**config.mk**
```make
export PLATFORM = asap7
export DESIGN_NAME = fifo_rd_adapter_flat
export DESIGN_NICKNAME = d
export VERILOG_FILES = /design/src/rtl/fifo_rd_pkg.sv /design/src/rtl/fifo_rd_adapter_if.sv /design/src/rtl/fifo_rd_skidbuf.sv /design/src/rtl/fifo_rd_adapter.sv /design/src/flat_wrapper.sv
export SDC_FILE = /design/constraint.sdc
export NUM_CORES = 1
export LEC_CHECK = 0
export BUFFER_PORTS_ARGS = -buffer_cell BUFx2_ASAP7_75t_R
export CAP_MARGIN = 20
export CORE_MARGIN = 1.5
export CORE_UTILIZATION = 40
export CORNER = WC
export DETAILED_ROUTE_END_ITERATION = 8
export GPL_ROUTABILITY_DRIVEN = 0
export MAX_ROUTING_LAYER = M5
export PLACE_DENSITY_LB_ADDON = 0.08
export SETUP_SLACK_MARGIN = 30.0
export SLEW_MARGIN = 20
export SYNTH_ARGS = -nofsm -noshare
export SYNTH_HDL_FRONTEND = slang
export SYNTH_SLANG_ARGS = --single-unit
```
**constraint.sdc**
```tcl
# times in ps, capacitances in fF
create_clock -name clk -period 330 [get_ports clk]
set_input_delay 66 -clock clk [delete_from_list [all_inputs] [get_ports clk]]
set_output_delay 66 -clock clk [all_outputs]
set_load 3 [all_outputs]
```
**src/rtl/fifo_rd_pkg.sv**
```systemverilog
// Shared constants and types for the FIFO read adapter slice.
// BUF_DEPTH sets the output buffer size; the occupancy counter (OCC_W bits)
// spans 0..BUF_DEPTH. ptr_inc advances a circular buffer index.
package fifo_rd_pkg;

  localparam int BUF_DEPTH  = 3;
  localparam int OCC_W      = 2;
  localparam int DEF_DATA_W = 8;

  typedef logic [OCC_W-1:0] occ_t;
  typedef logic [1:0]       ptr_t;

  // Circular increment over 0..BUF_DEPTH-1
  function automatic ptr_t ptr_inc(input ptr_t p);
    return (p == ptr_t'(BUF_DEPTH - 1)) ? '0 : p + ptr_t'(1);
  endfunction

endpackage

```
**src/rtl/fifo_rd_adapter_if.sv**
```systemverilog
// Bus bundle for fifo_rd_adapter: FIFO read side plus output stream side.
// Handshake rules:
//   FIFO side  : fifo_rd_en is a pop request, issued only while fifo_empty=0;
//                fifo_dout carries the popped word one cycle later.
//   Stream side: a word transfers on every clk edge with m_valid && m_ready;
//                while m_valid && !m_ready, m_data and m_last hold steady.
// master = the adapter, slave = the FIFO/sink environment.
interface fifo_rd_adapter_if #(
  parameter int DATA_W = fifo_rd_pkg::DEF_DATA_W
);
  logic              fifo_empty;
  logic              fifo_rd_en;
  logic [DATA_W-1:0] fifo_dout;
  logic [DATA_W-1:0] m_data;
  logic              m_valid;
  logic              m_ready;
  logic              m_last;

  modport master (
    input  fifo_empty, fifo_dout, m_ready,
    output fifo_rd_en, m_data, m_valid, m_last
  );

  modport slave (
    output fifo_empty, fifo_dout, m_ready,
    input  fifo_rd_en, m_data, m_valid, m_last
  );
endinterface

```
**src/rtl/fifo_rd_skidbuf.sv**
```systemverilog
// Three-entry in-order buffer (circular, read/write pointers plus an
// occupancy count). The head entry is exposed on dout_o; dout_o reads 0
// while empty. A push into a full buffer or a pop from an empty one is ignored.
module fifo_rd_skidbuf
  import fifo_rd_pkg::*;
#(
  parameter int DATA_W = DEF_DATA_W
) (
  input  logic              clk,
  input  logic              rst,
  input  logic              push_i,
  input  logic              pop_i,
  input  logic [DATA_W-1:0] din_i,
  output logic [DATA_W-1:0] dout_o,
  output occ_t              occ_o
);

  logic [DATA_W-1:0] mem_q [BUF_DEPTH];
  ptr_t              rd_ptr_q;
  ptr_t              wr_ptr_q;
  occ_t              occ_q;
  occ_t              occ_d;
  logic              push_ok;
  logic              pop_ok;

  assign pop_ok  = pop_i && (occ_q != '0);
  assign push_ok = push_i && (occ_q != occ_t'(BUF_DEPTH));

  // Next occupancy: simultaneous push and pop leave it unchanged
  always_comb begin
    occ_d = occ_q;
    case ({push_ok, pop_ok})
      2'b10:   occ_d = occ_q + occ_t'(1);
      2'b01:   occ_d = occ_q - occ_t'(1);
      default: occ_d = occ_q;
    endcase
  end

  // Storage, pointers and occupancy registers
  always_ff @(posedge clk or posedge rst) begin
    if (rst) begin
      for (int i = 0; i < BUF_DEPTH; i++) mem_q[i] <= '0;
      rd_ptr_q <= '0;
      wr_ptr_q <= '0;
      occ_q    <= '0;
    end else begin
      if (push_ok) begin
        mem_q[wr_ptr_q] <= din_i;
        wr_ptr_q        <= ptr_inc(wr_ptr_q);
      end
      if (pop_ok) rd_ptr_q <= ptr_inc(rd_ptr_q);
      occ_q <= occ_d;
    end
  end

  assign dout_o = (occ_q != '0) ? mem_q[rd_ptr_q] : '0;
  assign occ_o  = occ_q;

endmodule

```
**src/rtl/fifo_rd_adapter.sv**
```systemverilog
// Drains a registered-output FIFO into a valid/ready stream.
// Pops are issued whenever the buffer can absorb every word already in
// flight (occ + pend < 3), so the pop request never looks at m_ready and the
// stream still sustains one word per cycle. A beat counter marks the last
// word of each PKT_LEN-word packet on m_last.
// Optional build macro FIFO_RD_STATS_EN adds xfer_cnt (wrapping transfer
// count) and stall_cnt (saturating count of m_valid && !m_ready cycles).
module fifo_rd_adapter
  import fifo_rd_pkg::*;
#(
  parameter int DATA_W  = DEF_DATA_W,
  parameter int PKT_LEN = 4
) (
  input  logic               clk,
  input  logic               rst,
  fifo_rd_adapter_if.master  bus
`ifdef FIFO_RD_STATS_EN
  ,
  output logic [15:0]        xfer_cnt,
  output logic [15:0]        stall_cnt
`endif
);

  localparam int BEAT_W = (PKT_LEN > 1) ? $clog2(PKT_LEN) : 1;

  occ_t              occ;
  logic              pend_q;
  logic              rd_en;
  logic              xfer;
  logic [DATA_W-1:0] head_data;
  logic [BEAT_W-1:0] beat_q;
  logic [BEAT_W-1:0] beat_d;
  logic              beat_end;

  fifo_rd_skidbuf #(
    .DATA_W (DATA_W)
  ) u_buf (
    .clk    (clk),
    .rst    (rst),
    .push_i (pend_q),
    .pop_i  (xfer),
    .din_i  (bus.fifo_dout),
    .dout_o (head_data),
    .occ_o  (occ)
  );

  // Pop request: room for this word plus the one still in flight
  always_comb begin
    rd_en = !rst && !bus.fifo_empty &&
            (({1'b0, occ} + {2'b00, pend_q}) < 3'd3);
  end

  // In-flight flag: the FIFO returns data the cycle after a pop
  always_ff @(posedge clk or posedge rst) begin
    if (rst) pend_q <= 1'b0;
    else     pend_q <= rd_en;
  end

  assign xfer     = bus.m_valid && bus.m_ready;
  assign beat_end = (beat_q == BEAT_W'(PKT_LEN - 1));

  // Next beat: advance per transfer, wrap at the packet end
  always_comb begin
    beat_d = beat_q;
    if (xfer) beat_d = beat_end ? '0 : beat_q + BEAT_W'(1);
  end

  // Beat counter register
  always_ff @(posedge clk or posedge rst) begin
    if (rst) beat_q <= '0;
    else     beat_q <= beat_d;
  end

  assign bus.fifo_rd_en = rd_en;
  assign bus.m_valid    = (occ != '0);
  assign bus.m_data     = head_data;
  assign bus.m_last     = beat_end && bus.m_valid;

`ifdef FIFO_RD_STATS_EN
  logic [15:0] xfer_cnt_q;
  logic [15:0] stall_cnt_q;

  // Transfer count wraps; stall count sticks at all-ones
  always_ff @(posedge clk or posedge rst) begin
    if (rst) begin
      xfer_cnt_q  <= '0;
      stall_cnt_q <= '0;
    end else begin
      if (xfer) xfer_cnt_q <= xfer_cnt_q + 16'd1;
      if (bus.m_valid && !bus.m_ready && (stall_cnt_q != 16'hFFFF))
        stall_cnt_q <= stall_cnt_q + 16'd1;
    end
  end

  assign xfer_cnt  = xfer_cnt_q;
  assign stall_cnt = stall_cnt_q;
`endif

endmodule

```
**src/flat_wrapper.sv**
```systemverilog
// flat-port wrapper written by rule: the top's interface ports become plain ports
module fifo_rd_adapter_flat import fifo_rd_pkg::*;
#(
  parameter int DATA_W  = DEF_DATA_W,
  parameter int PKT_LEN = 4
)
  (clk, rst, bus_fifo_empty, bus_fifo_dout, bus_m_ready, bus_fifo_rd_en, bus_m_data, bus_m_valid, bus_m_last);
  fifo_rd_adapter_if #(.DATA_W(DATA_W)) bus_i ();
  input  logic clk;
  input  logic rst;
  input wire logic [$bits(bus_i.fifo_empty)-1:0] bus_fifo_empty;
  input wire logic [$bits(bus_i.fifo_dout)-1:0] bus_fifo_dout;
  input wire logic [$bits(bus_i.m_ready)-1:0] bus_m_ready;
  output wire logic [$bits(bus_i.fifo_rd_en)-1:0] bus_fifo_rd_en;
  output wire logic [$bits(bus_i.m_data)-1:0] bus_m_data;
  output wire logic [$bits(bus_i.m_valid)-1:0] bus_m_valid;
  output wire logic [$bits(bus_i.m_last)-1:0] bus_m_last;
  assign bus_i.fifo_empty = bus_fifo_empty;
  assign bus_i.fifo_dout = bus_fifo_dout;
  assign bus_i.m_ready = bus_m_ready;
  assign bus_fifo_rd_en = bus_i.fifo_rd_en;
  assign bus_m_data = bus_i.m_data;
  assign bus_m_valid = bus_i.m_valid;
  assign bus_m_last = bus_i.m_last;
  fifo_rd_adapter #(.DATA_W(DATA_W), .PKT_LEN(PKT_LEN)) u_core (.clk(clk), .rst(rst), .bus(bus_i));
endmodule
```
==> impl_results.md, run 1 <==
* Outcome: complete, but fails checks
* Failing checks: negative setup slack
* Total power at 512 uW
* Fin Setup TNS at -2963 ps
* Internal power at 338 uW
* Sw Ratio at 34.0%
* Critical Path AT at 371 ps
* P_sw at 174 uW
* Final hold viol count at 0
* Nets at 282
* IO buf count at 22
* Die height at 11.1 um
* Die Wd at 11.1 um
* Max_cap viols at 0
* Worst-Skew Late Latency at 74 ps
* Vias in the first global route at 1756
* Clk pwr share at 10.0%
* Ports at 23
* DRT Pass-1 Iters at 2
* Clock Tree Buf Depth at 2
* Fin crit period at 437 ps
* Final period utilization at 132%
* CTS root buffer: BUFx2
* Leakage at 0.396 uW
* Clk sinks at 33
* CTS tree: built
* Crit-path max FO at 9
* Rel. slew slack at 30.5%
* Worst Setup Path Type: flip-flop to output port
* FF-to-FF path depth at 7
* Row count at 29
* DRT iter0 DRCs at 21
* Part of the power in registers at 38.6%
* Sink of the worst hold path: u_core.u_buf.mem_q[0]$_DFFE_PP0P_
* Via count at 1844
* Post-route DRC at 0
* Hold depth at 2
* First-pass GRT wire length at 858 um
* Max frequency at 2290 MHz
* Finished Core Util at 57.3%
* Worst Path Required at 264 ps
* Via density at 5.62
* GRT overflow at 0
* Startpoint Class: flip-flop
* Reg-to-Reg Start: u_core.u_buf.occ_o[0]$_DFFE_PP0P_
* RSZ-0062 raised after global routing: yes
* Core Area at 63.0 um^2
* Final worst clock skew at 5.67 ps
* Worst Max-Slew Pin Slew at 223 ps
* CTS buffer count at 5
* Post-DRT Antenna Nets at 0
* H-Tree Depth at 2
* Slew Viols, Final at 0
* Post-synthesis sequential area ratio at 47.9%
* Share of layout cells above drive strength 1 at 52.6%
* Initial Util at 41.5%
* Clock transition at path regs at 45 ps
* Worst R2R End: u_core.u_buf.mem_q[1]$_DFFE_PP0P_
* Die ar. at 123 um^2
* Area Growth Syn to Fin at 38.3%
* Hold_sp: bus_fifo_dout[0]
* Largest net degree at the start of global routing at 34
* Cells after synthesis at 176
* Synth Register Bits at 33
* Final Routed Wirelength at 544 um
* R2r setup slk at -77 ps
* Place WS at -24.7 ps
* Antenna Cells at 0
* Avg Cell Area, Syn at 0.148 um^2
* Syn Std Cell Area at 26.1 um^2
* Post-DR wirelength/cell at 1.66 um
* YS warnings at 1
* Max VDD drop at 2.77 mV
* HPWL Detailed at 337 um
* Pwr Density at 14200 nW/um^2
* Worst Setup End Kind: output port
* Library cells used by synthesis at 22
* Logic pwr share at 51.5%
* Final WS setup at -107 ps
* Min-Delay Path Class: input pin to flip-flop
* Most frequent cells in the layout: OA21x2, BUFx2, DFFASRHQNx1, TIEHIx1, BUFx6f
* Count of final setup violators at 42
* Overall Global Routing Usage at 7.13%
## final cells by class
type	instances	area [um^2]
tap	58	1.69
clock buffer	7	0.612
timing repair buffer	68	7.20
multi-input combinational	108	11.7
inverter	21	0.962
fill	349	26.9
sequential	33	12.5
tie	33	1.44
## synth_stat cells
library cell	number	area, um^2
BUFx12f	3	0.787
BUFx6f	5	0.729
XOR2x2	1	0.160
OR3x1	2	0.175
AND4x1	2	0.204
OA21x2	34	3.47
AO21x1	5	0.437
OAI21x1	2	0.233
INVx1	21	0.919
NAND2x2	2	0.292
AND3x1	4	0.350
NOR2x1	7	0.612
OR4x1	3	0.306
NAND2x1	33	2.89
NOR2x2	1	0.146
DFFASRHQNx1	33	12.5
AOI21x1	1	0.117
OA211x2	9	1.05
BUFx2	5	0.365
TIEHIx1	1	0.0437
AOI211x1	1	0.175
XNOR2x2	1	0.160
## worst max-delay path, stage by stage (launching register included)
cell         delay [ps]
DFFASRHQNx1         101
BUFx3                49
NAND2x1              16
OA211x2              54
OA21x2               38
BUFx2                36
## flip-flops by register name, indices dropped and copies added, names as in the netlist
name	flops
u_core.u_buf.wr_ptr_q	2
u_core.u_buf.mem_q	24
u_core.pend_q	1
u_core.u_buf.occ_o	2
u_core.beat_q	2
u_core.u_buf.rd_ptr_q	2
## worst max path at each step
stage / start / endpoint
floorplan: u_core.u_buf.occ_o[1]$_DFFE_PP0P_ / u_core.u_buf.mem_q[5]$_DFFE_PP0P_
global placement: u_core.u_buf.occ_o[1]$_DFFE_PP0P_ / bus_fifo_rd_en
detailed placement: u_core.u_buf.occ_o[1]$_DFFE_PP0P_ / bus_fifo_rd_en
CTS: u_core.u_buf.rd_ptr_q[0]$_DFFE_PP0P_ / bus_m_data[2]
global route: u_core.u_buf.rd_ptr_q[0]$_DFFE_PP0P_ / bus_m_data[2]
finish: u_core.u_buf.rd_ptr_q[0]$_DFFE_PP0P_ / bus_m_data[2]
## metrics by stage
step	instance area [um^2]	hold slack (ps)	cells
final	36.1	22.1	328
after floorplan	27.9	80.8	208
after CTS	34.6	20.3	320
after global placement	31.2	85.7	296
after global routing	36.1	15.5	328
after detailed placement	31.2	87.4	296
## cells by family after synthesis
family	count (synthesis)	synth area share (%)
DFF	33	47.9
xor gates and xnor gates	2	1.23
other	1	0.167
and+or+nand+nor	54	19.0
AOI/OAI and AO/OA	52	21.0
buffers and inverters	34	10.7
## power by group through the flow
stage	Clock, uW	Combinational, uW	Sequential [uW]
floorplan	0	189	192
global placement	0	219	194
detailed placement	0	221	195
CTS	52.2	250	193
global route	54.8	276	201
finish	51.1	264	198
## per-layer routing
metal	wire length [um]	share of wire [%]	vias up	global-route usage (%)
M1	-	-	724	-
M2	220	40	1035	12.2
M3	275	51	67	11.1
M4	32	5.9	18	1.50
M5	16	2.9	0	1.82
M6	0	0	0	-
M7	0	0	-	-
## timing repair
item	4_1_cts	5_1_grt
pin swaps	2	5
cloned	3	2
hold endpoints to repair	0	0
setup endpoints to repair	43	43
resized for setup	43	19
hold buffers	0	0
setup buffers	15	6
(Power assumes the default switching activity.)
==> run 2, diff against run 1 <==
--- a/config.mk
+++ b/config.mk
@@ -5,6 +5,7 @@
 export SDC_FILE = /design/constraint.sdc
 export NUM_CORES = 1
 export LEC_CHECK = 0
+export ABC_AREA = 1
 export BUFFER_PORTS_ARGS = -buffer_cell BUFx2_ASAP7_75t_R
 export CAP_MARGIN = 20
 export CORE_MARGIN = 1.5
==> impl_results.md, run 2 <==
* Critical path cell sequence: INVx2, BUFx3, NOR2x1, OAI21x1, AOI21x1, BUFx3
* Synth area leaders: DFFASRHQNx1, OAI21x1, INVx1
* Final period utilization at 126%
* Synth Register Bits at 33
* DRT iter0 DRCs at 46
* Synth cell count leaders: OAI21x1, INVx1, DFFASRHQNx1
* RSZ-0062 raised after global routing: yes
* Rel. slew slack at 30.7%
* Finished Core Util at 51.7%
* First-pass GRT wire length at 906 um
* Ports at 23
* CP most frequent cell: BUFx3
* Largest net degree at the start of global routing at 34
* Count of final setup violators at 28
* Minimum hold slack at 21.8 ps
* Place WS at -3.95 ps
* Post-DR wirelength/cell at 1.58 um
* Via density at 5.49
* Overall Global Routing Usage at 6.95%
* Via count at 1916
* CTS root buffer: BUFx2
* Outcome: complete, but fails checks
* Adder-Cell Fraction of Synth Area at 0%
* Hold_sp: bus_fifo_dout[4]
* Simple-gate share of the synthesized area at 13.8%
* IO buf count at 22
* H-Tree Depth at 2
* Die Wd at 11.5 um
* Post-route DRC at 0
* Dpl cells at 327
* Post-route insts no fill at 349
* Post-synthesis sequential area ratio at 43.2%
* Crit-path max FO at 6
* Cell at the slowest stage of the critical path: DFFASRHQNx1
* Worst Path Required at 264 ps
* Most frequent cells in the layout: OAI21x1, INVx1, DFFASRHQNx1, TIEHIx1
* Die ar. at 132 um^2
* Share of layout cells above drive strength 1 at 27.2%
* Fin crit period at 415 ps
* FFs w/ async S/R, synth at 100%
* Slew Viols, Final at 0
* Vias in the first global route at 1846
* Yosys top cell area share at 43.2%
* Max frequency at 2410 MHz
* Worst Setup SP: u_core.u_buf.rd_ptr_q[0]$_DFFE_PP0P_
* Pwr Density at 16400 nW/um^2
* Final Routed Wirelength at 553 um
* Worst Setup Path Type: flip-flop to output port
* Max FFs per register at 24
* Leakage at 0.350 uW
* Max VDD drop at 3.08 mV
* Most common cell in the netlist: OAI21x1
* CTS tree: built
* Xor/xnor cell area share of the yosys netlist at 1.66%
* Min-Delay Path Class: input pin to flip-flop
* Library cells used by synthesis at 20
* Clock Tree Buf Depth at 2
* Dpl cell area at 33.7 um^2
* Area fraction in compound gates after synthesis at 29.4%
* Post-DRT Antenna Nets at 0
* YS warnings at 1
* Critical Path AT at 349 ps
* Startpoint Class: flip-flop
* Clock transition at path regs at 51 ps
* Worst Max-Slew Pin Slew at 222 ps
* Fillers at 433
* Worst-Skew Late Latency at 76 ps
* Avg Cell Area, Syn at 0.139 um^2
* Row count at 31
* CTS buffer count at 5
* DRT Pass-1 Iters at 2
* Failing checks: negative setup slack
* Commonest non-fill, non-tap cell in the layout: OAI21x1
* Clk sinks at 33
* Initial Util at 40.8%
* Die height at 11.5 um
* Worst Setup End Kind: output port
* Cells after synthesis at 209
* Largest Register: u_core.u_buf.mem_q
* Final worst clock skew at 7.73 ps
* Cell taking the most area after synthesis: DFFASRHQNx1
* Final hold viol count at 0
* Core Area at 71.0 um^2
* Nets at 298
* Max_cap viols at 0
* Syn Std Cell Area at 29.0 um^2
* Main combinational cell family by area after synthesis: compound AO/OA/AOI/OAI gates
* Antenna Cells at 0
* Reg-to-Reg Start: u_core.u_buf.occ_o[0]$_DFFE_PP0P_
* Delay of the slowest critical-path stage at 109 ps
* GRT overflow at 0
* Final WS setup at -84.9 ps
* Final instance area at 36.7 um^2
* Ys flop type: DFFASRHQNx1
* HPWL Detailed at 371 um
* Area Growth Syn to Fin at 26.8%
==> run 2: cell count changes after synthesis, sizes merged, moves of 3 or more <==
cell,previous run,this run
OR3,2,8
AO21,5,0
AND2,0,3
OAI21,2,65
NOR2,8,16
OR2,0,3
OA21,34,0
OR4,3,0
AOI21,1,8
AND3,4,1
NAND2,35,11
INV,21,45
OA211,9,0
==> run 2: worst paths after layout <==
kind,end,slack (ps),cells after the start
max,bus_m_data[0],-85,6
max reg2reg,u_core.u_buf.mem_q[5]$_DFFE_PP0P_,-9,6
min in group asynchronous,u_core.u_buf.mem_q[1]$_DFFE_PP0P_,63,3
max in group asynchronous,u_core.u_buf.mem_q[10]$_DFFE_PP0P_,212,3
min,u_core.u_buf.mem_q[4]$_DFFE_PP0P_,22,3
min reg2reg,u_core.u_buf.occ_o[1]$_DFFE_PP0P_,93,1
==> run 2: per-stage QoR <==
step | power [uW] | TNS (ps)
6_report | 603 | -973
3_3_place_gp | 508 | -4.62
5_1_grt | 632 | -1462
4_1_cts | 603 | -932
2_1_floorplan | 462 | 0
3_5_place_dp | 510 | -54.3
==> run 2: per-layer routing <==
metal / up-vias / part of all wire, % / GRT usage (%) / routed length, um
M4: 19 / 4.9 / 1.63 / 27
M5: 0 / 3.1 / 1.60 / 17
M3: 67 / 50 / 10.8 / 275
M1: 776 / - / - / -
M7: - / 0 / - / 0
M6: 0 / 0 / - / 0
M2: 1054 / 42 / 11.9 / 232
==> run 2: cell families after synthesis <==
logic type,Yosys count
AOI/OAI and AO/OA,73
xor gates and xnor gates,3
buffers and inverters,56
DFF,33
other,1
and+or+nand+nor,43
==> run 2: layout make-up <==
cell class	count	area (um^2)	area share (%)
tie cells	33	1.44	3.93
well taps	62	1.81	4.92
clock buffers	8	0.919	2.50
repair buffers	47	4.20	11.4
inverters	45	2.16	5.88
multi-input cells	121	13.7	37.3
flip-flops and latches	33	12.5	34.1
==> run 2: where the power goes <==
| group | internal, uW | total [uW] | switching [uW] |
|---|---|---|---|
| clock | 37.9 | 69.0 | 31.1 |
| combinational | 142 | 339 | 197 |
| sequential | 158 | 195 | 36.9 |
| total | 338 | 603 | 265 |
==> run 2: critical path, delay by kind of cell, from the launching register on <==
| family | cells | cell delay, ps |
|---|---|---|
| simple gates | 1 | 20 |
| buf+inv | 3 | 104 |
| flops | 1 | 109 |
| compound gates | 2 | 37 |
==> run 2: timing repair <==
action | in CTS | in global routing
resized for setup | 30 | 3
pin swaps | 6 | 3
hold buffers | 0 | 0
endpoints found under the hold margin | 0 | 0
endpoints found under the setup margin | 42 | 42
cloned | 4 | 1
setup buffers | 8 | 1
==> run 3, diff against run 2 <==
==> constraint.sdc (replaced) <==
# times in ps, capacitances in fF
create_clock -name clk -period 330 [get_ports clk]
set_input_delay 49.5 -clock clk [delete_from_list [all_inputs] [get_ports clk]]
set_output_delay 49.5 -clock clk [all_outputs]
set_load 3 [all_outputs]
==> impl_results.md, run 3 (synthesized netlist as in run 2, its figures left out) <==
* Worst Path Required at 281 ps
* Cell at the slowest stage of the critical path: DFFASRHQNx1
* Core Area at 71.0 um^2
* Final hold viol count at 0
* Leakage at 0.376 uW
* Multi-input logic area at 13.7 um^2
* Largest Register: u_core.u_buf.mem_q
* Finished Core Util at 53.8%
* Clock transition at path regs at 54 ps
* Failing checks: negative setup slack
* Post-DR wirelength/cell at 1.48 um
* Fin crit period at 402 ps
* Worst Max-Slew Pin Slew at 228 ps
* Reg area at 12.5 um^2
* Row count at 31
* Most frequent cells in the layout: OAI21x1, INVx1, BUFx2
* Antenna Cells at 0
* CTS buffer count at 5
* Max frequency at 2490 MHz
* Share of layout cells above drive strength 1 at 30.8%
* Nets at 310
* Overall Global Routing Usage at 6.62%
* Post-route insts no fill at 361
* IO buf count at 22
* Slew Viols, Final at 0
* Pwr Density at 16300 nW/um^2
* Fillers at 420
* Critical Path AT at 353 ps
* Final worst clock skew at 6.39 ps
* CTS tree: built
* Min-Delay Path Class: input pin to flip-flop
* Initial Util at 40.8%
* Final WS setup at -72.1 ps
* CP most frequent cell: BUFx2
* H-Tree Depth at 2
* Final Routed Wirelength at 534 um
* HPWL Detailed at 374 um
* Post-route DRC at 0
* DRT Pass-1 Iters at 2
* Dpl cells at 330
* Clk sinks at 33
* GRT overflow at 0
* Outcome: complete, but fails checks
* Max VDD drop at 3.82 mV
* Die height at 11.5 um
* Die ar. at 132 um^2
* Clock Tree Buf Depth at 2
* DRT iter0 DRCs at 5
* Delay of the slowest critical-path stage at 114 ps
* Largest net degree at the start of global routing at 34
* Crit-path max FO at 6
* RSZ-0062 raised after global routing: yes
* Commonest non-fill, non-tap cell in the layout: OAI21x1
* Worst Setup Path Type: flip-flop to output port
* Critical path cell sequence: BUFx2, NOR2x1, OAI21x1, AOI21x1, BUFx2
* First-pass GRT wire length at 870 um
* Ports at 23
* Max_cap viols at 0
* CTS root buffer: BUFx2
* Max FFs per register at 24
* Dpl cell area at 34.0 um^2
* Worst Setup End Kind: output port
* Vias in the first global route at 1890
* Final period utilization at 122%
* Via count at 1967
* Die Wd at 11.5 um
* Post-DRT Antenna Nets at 0
* Area Growth Syn to Fin at 31.9%
* Rel. slew slack at 28.7%
* Startpoint Class: flip-flop
* Final instance area at 38.2 um^2
* Worst-Skew Late Latency at 76 ps
* Via density at 5.45
* Count of final setup violators at 37
==> run 3: layer usage <==
layer / share of wire, % / wire [um] / up-vias / GRT usage [%]
M6: 0 / 0 / 0 / -
M2: 40 / 212 / 1080 / 10.7
M7: 0 / 0 / - / -
M4: 5.6 / 30 / 23 / 1.58
M3: 51 / 270 / 65 / 10.7
M1: - / - / 799 / -
M5: 3.7 / 20 / 0 / 1.66
==> run 3: path summary, 6_finish.rpt <==
path / start / endpoint / slack (ps) / depth (start not counted)
min in group asynchronous: rst / u_core.u_buf.rd_ptr_q[1]$_DFFE_PP0P_ / 47 / 3
max: u_core.u_buf.rd_ptr_q[0]$_DFFE_PP0P_ / bus_m_data[6] / -72 / 5
min reg2reg: u_core.beat_q[1]$_DFFE_PP0P_ / u_core.beat_q[1]$_DFFE_PP0P_ / 93 / 1
min: bus_fifo_dout[0] / u_core.u_buf.mem_q[0]$_DFFE_PP0P_ / 7 / 3
max reg2reg: u_core.u_buf.occ_o[0]$_DFFE_PP0P_ / u_core.u_buf.mem_q[15]$_DFFE_PP0P_ / -24 / 7
max in group asynchronous: rst / u_core.u_buf.mem_q[10]$_DFFE_PP0P_ / 227 / 3
==> run 3: cell type report <==
| type | instances | area share (%) |
|---|---|---|
| clock buffer | 8 | 2.21 |
| inverter | 45 | 5.57 |
| multi-input combinational | 120 | 35.8 |
| sequential | 33 | 32.8 |
| tap | 62 | 4.73 |
| tie | 33 | 3.78 |
| timing repair buffer | 60 | 15.1 |
==> run 3: through the flow <==
step | total power (uW) | hold slack, ps | worst slack (ps) | setup TNS, ps
4_1_cts | 616 | 2.31 | -78.2 | -904
2_1_floorplan | 459 | 68.0 | -1.54 | -30.7
6_report | 624 | 6.54 | -72.1 | -1103
3_5_place_dp | 515 | 89.7 | 3.69 | 0
3_3_place_gp | 513 | 90.1 | 10.2 | 0
5_1_grt | 653 | 2.28 | -97.3 | -1610
==> run 3: report_power, final <==
group / internal, uW / switching [uW]
logic: 161 / 205
registers: 158 / 32.2
clock network: 34.2 / 32.0
total: 353 / 270
==> run 3: what timing repair did <==
action,4_1_cts,5_1_grt
gates cloned,1,1
resized for setup,25,11
endpoints found under the setup margin,41,42
hold buffers,0,2
hold endpoints to repair,0,4
pin swaps,6,3
setup buffers,13,6
==> run 3: critical path, delay by kind of cell (launching register included) <==
kind	cells	cell delay, ps
buffers and inverters	2	98
AOI/OAI and AO/OA	2	37
DFF	1	114
and+or+nand+nor	1	25
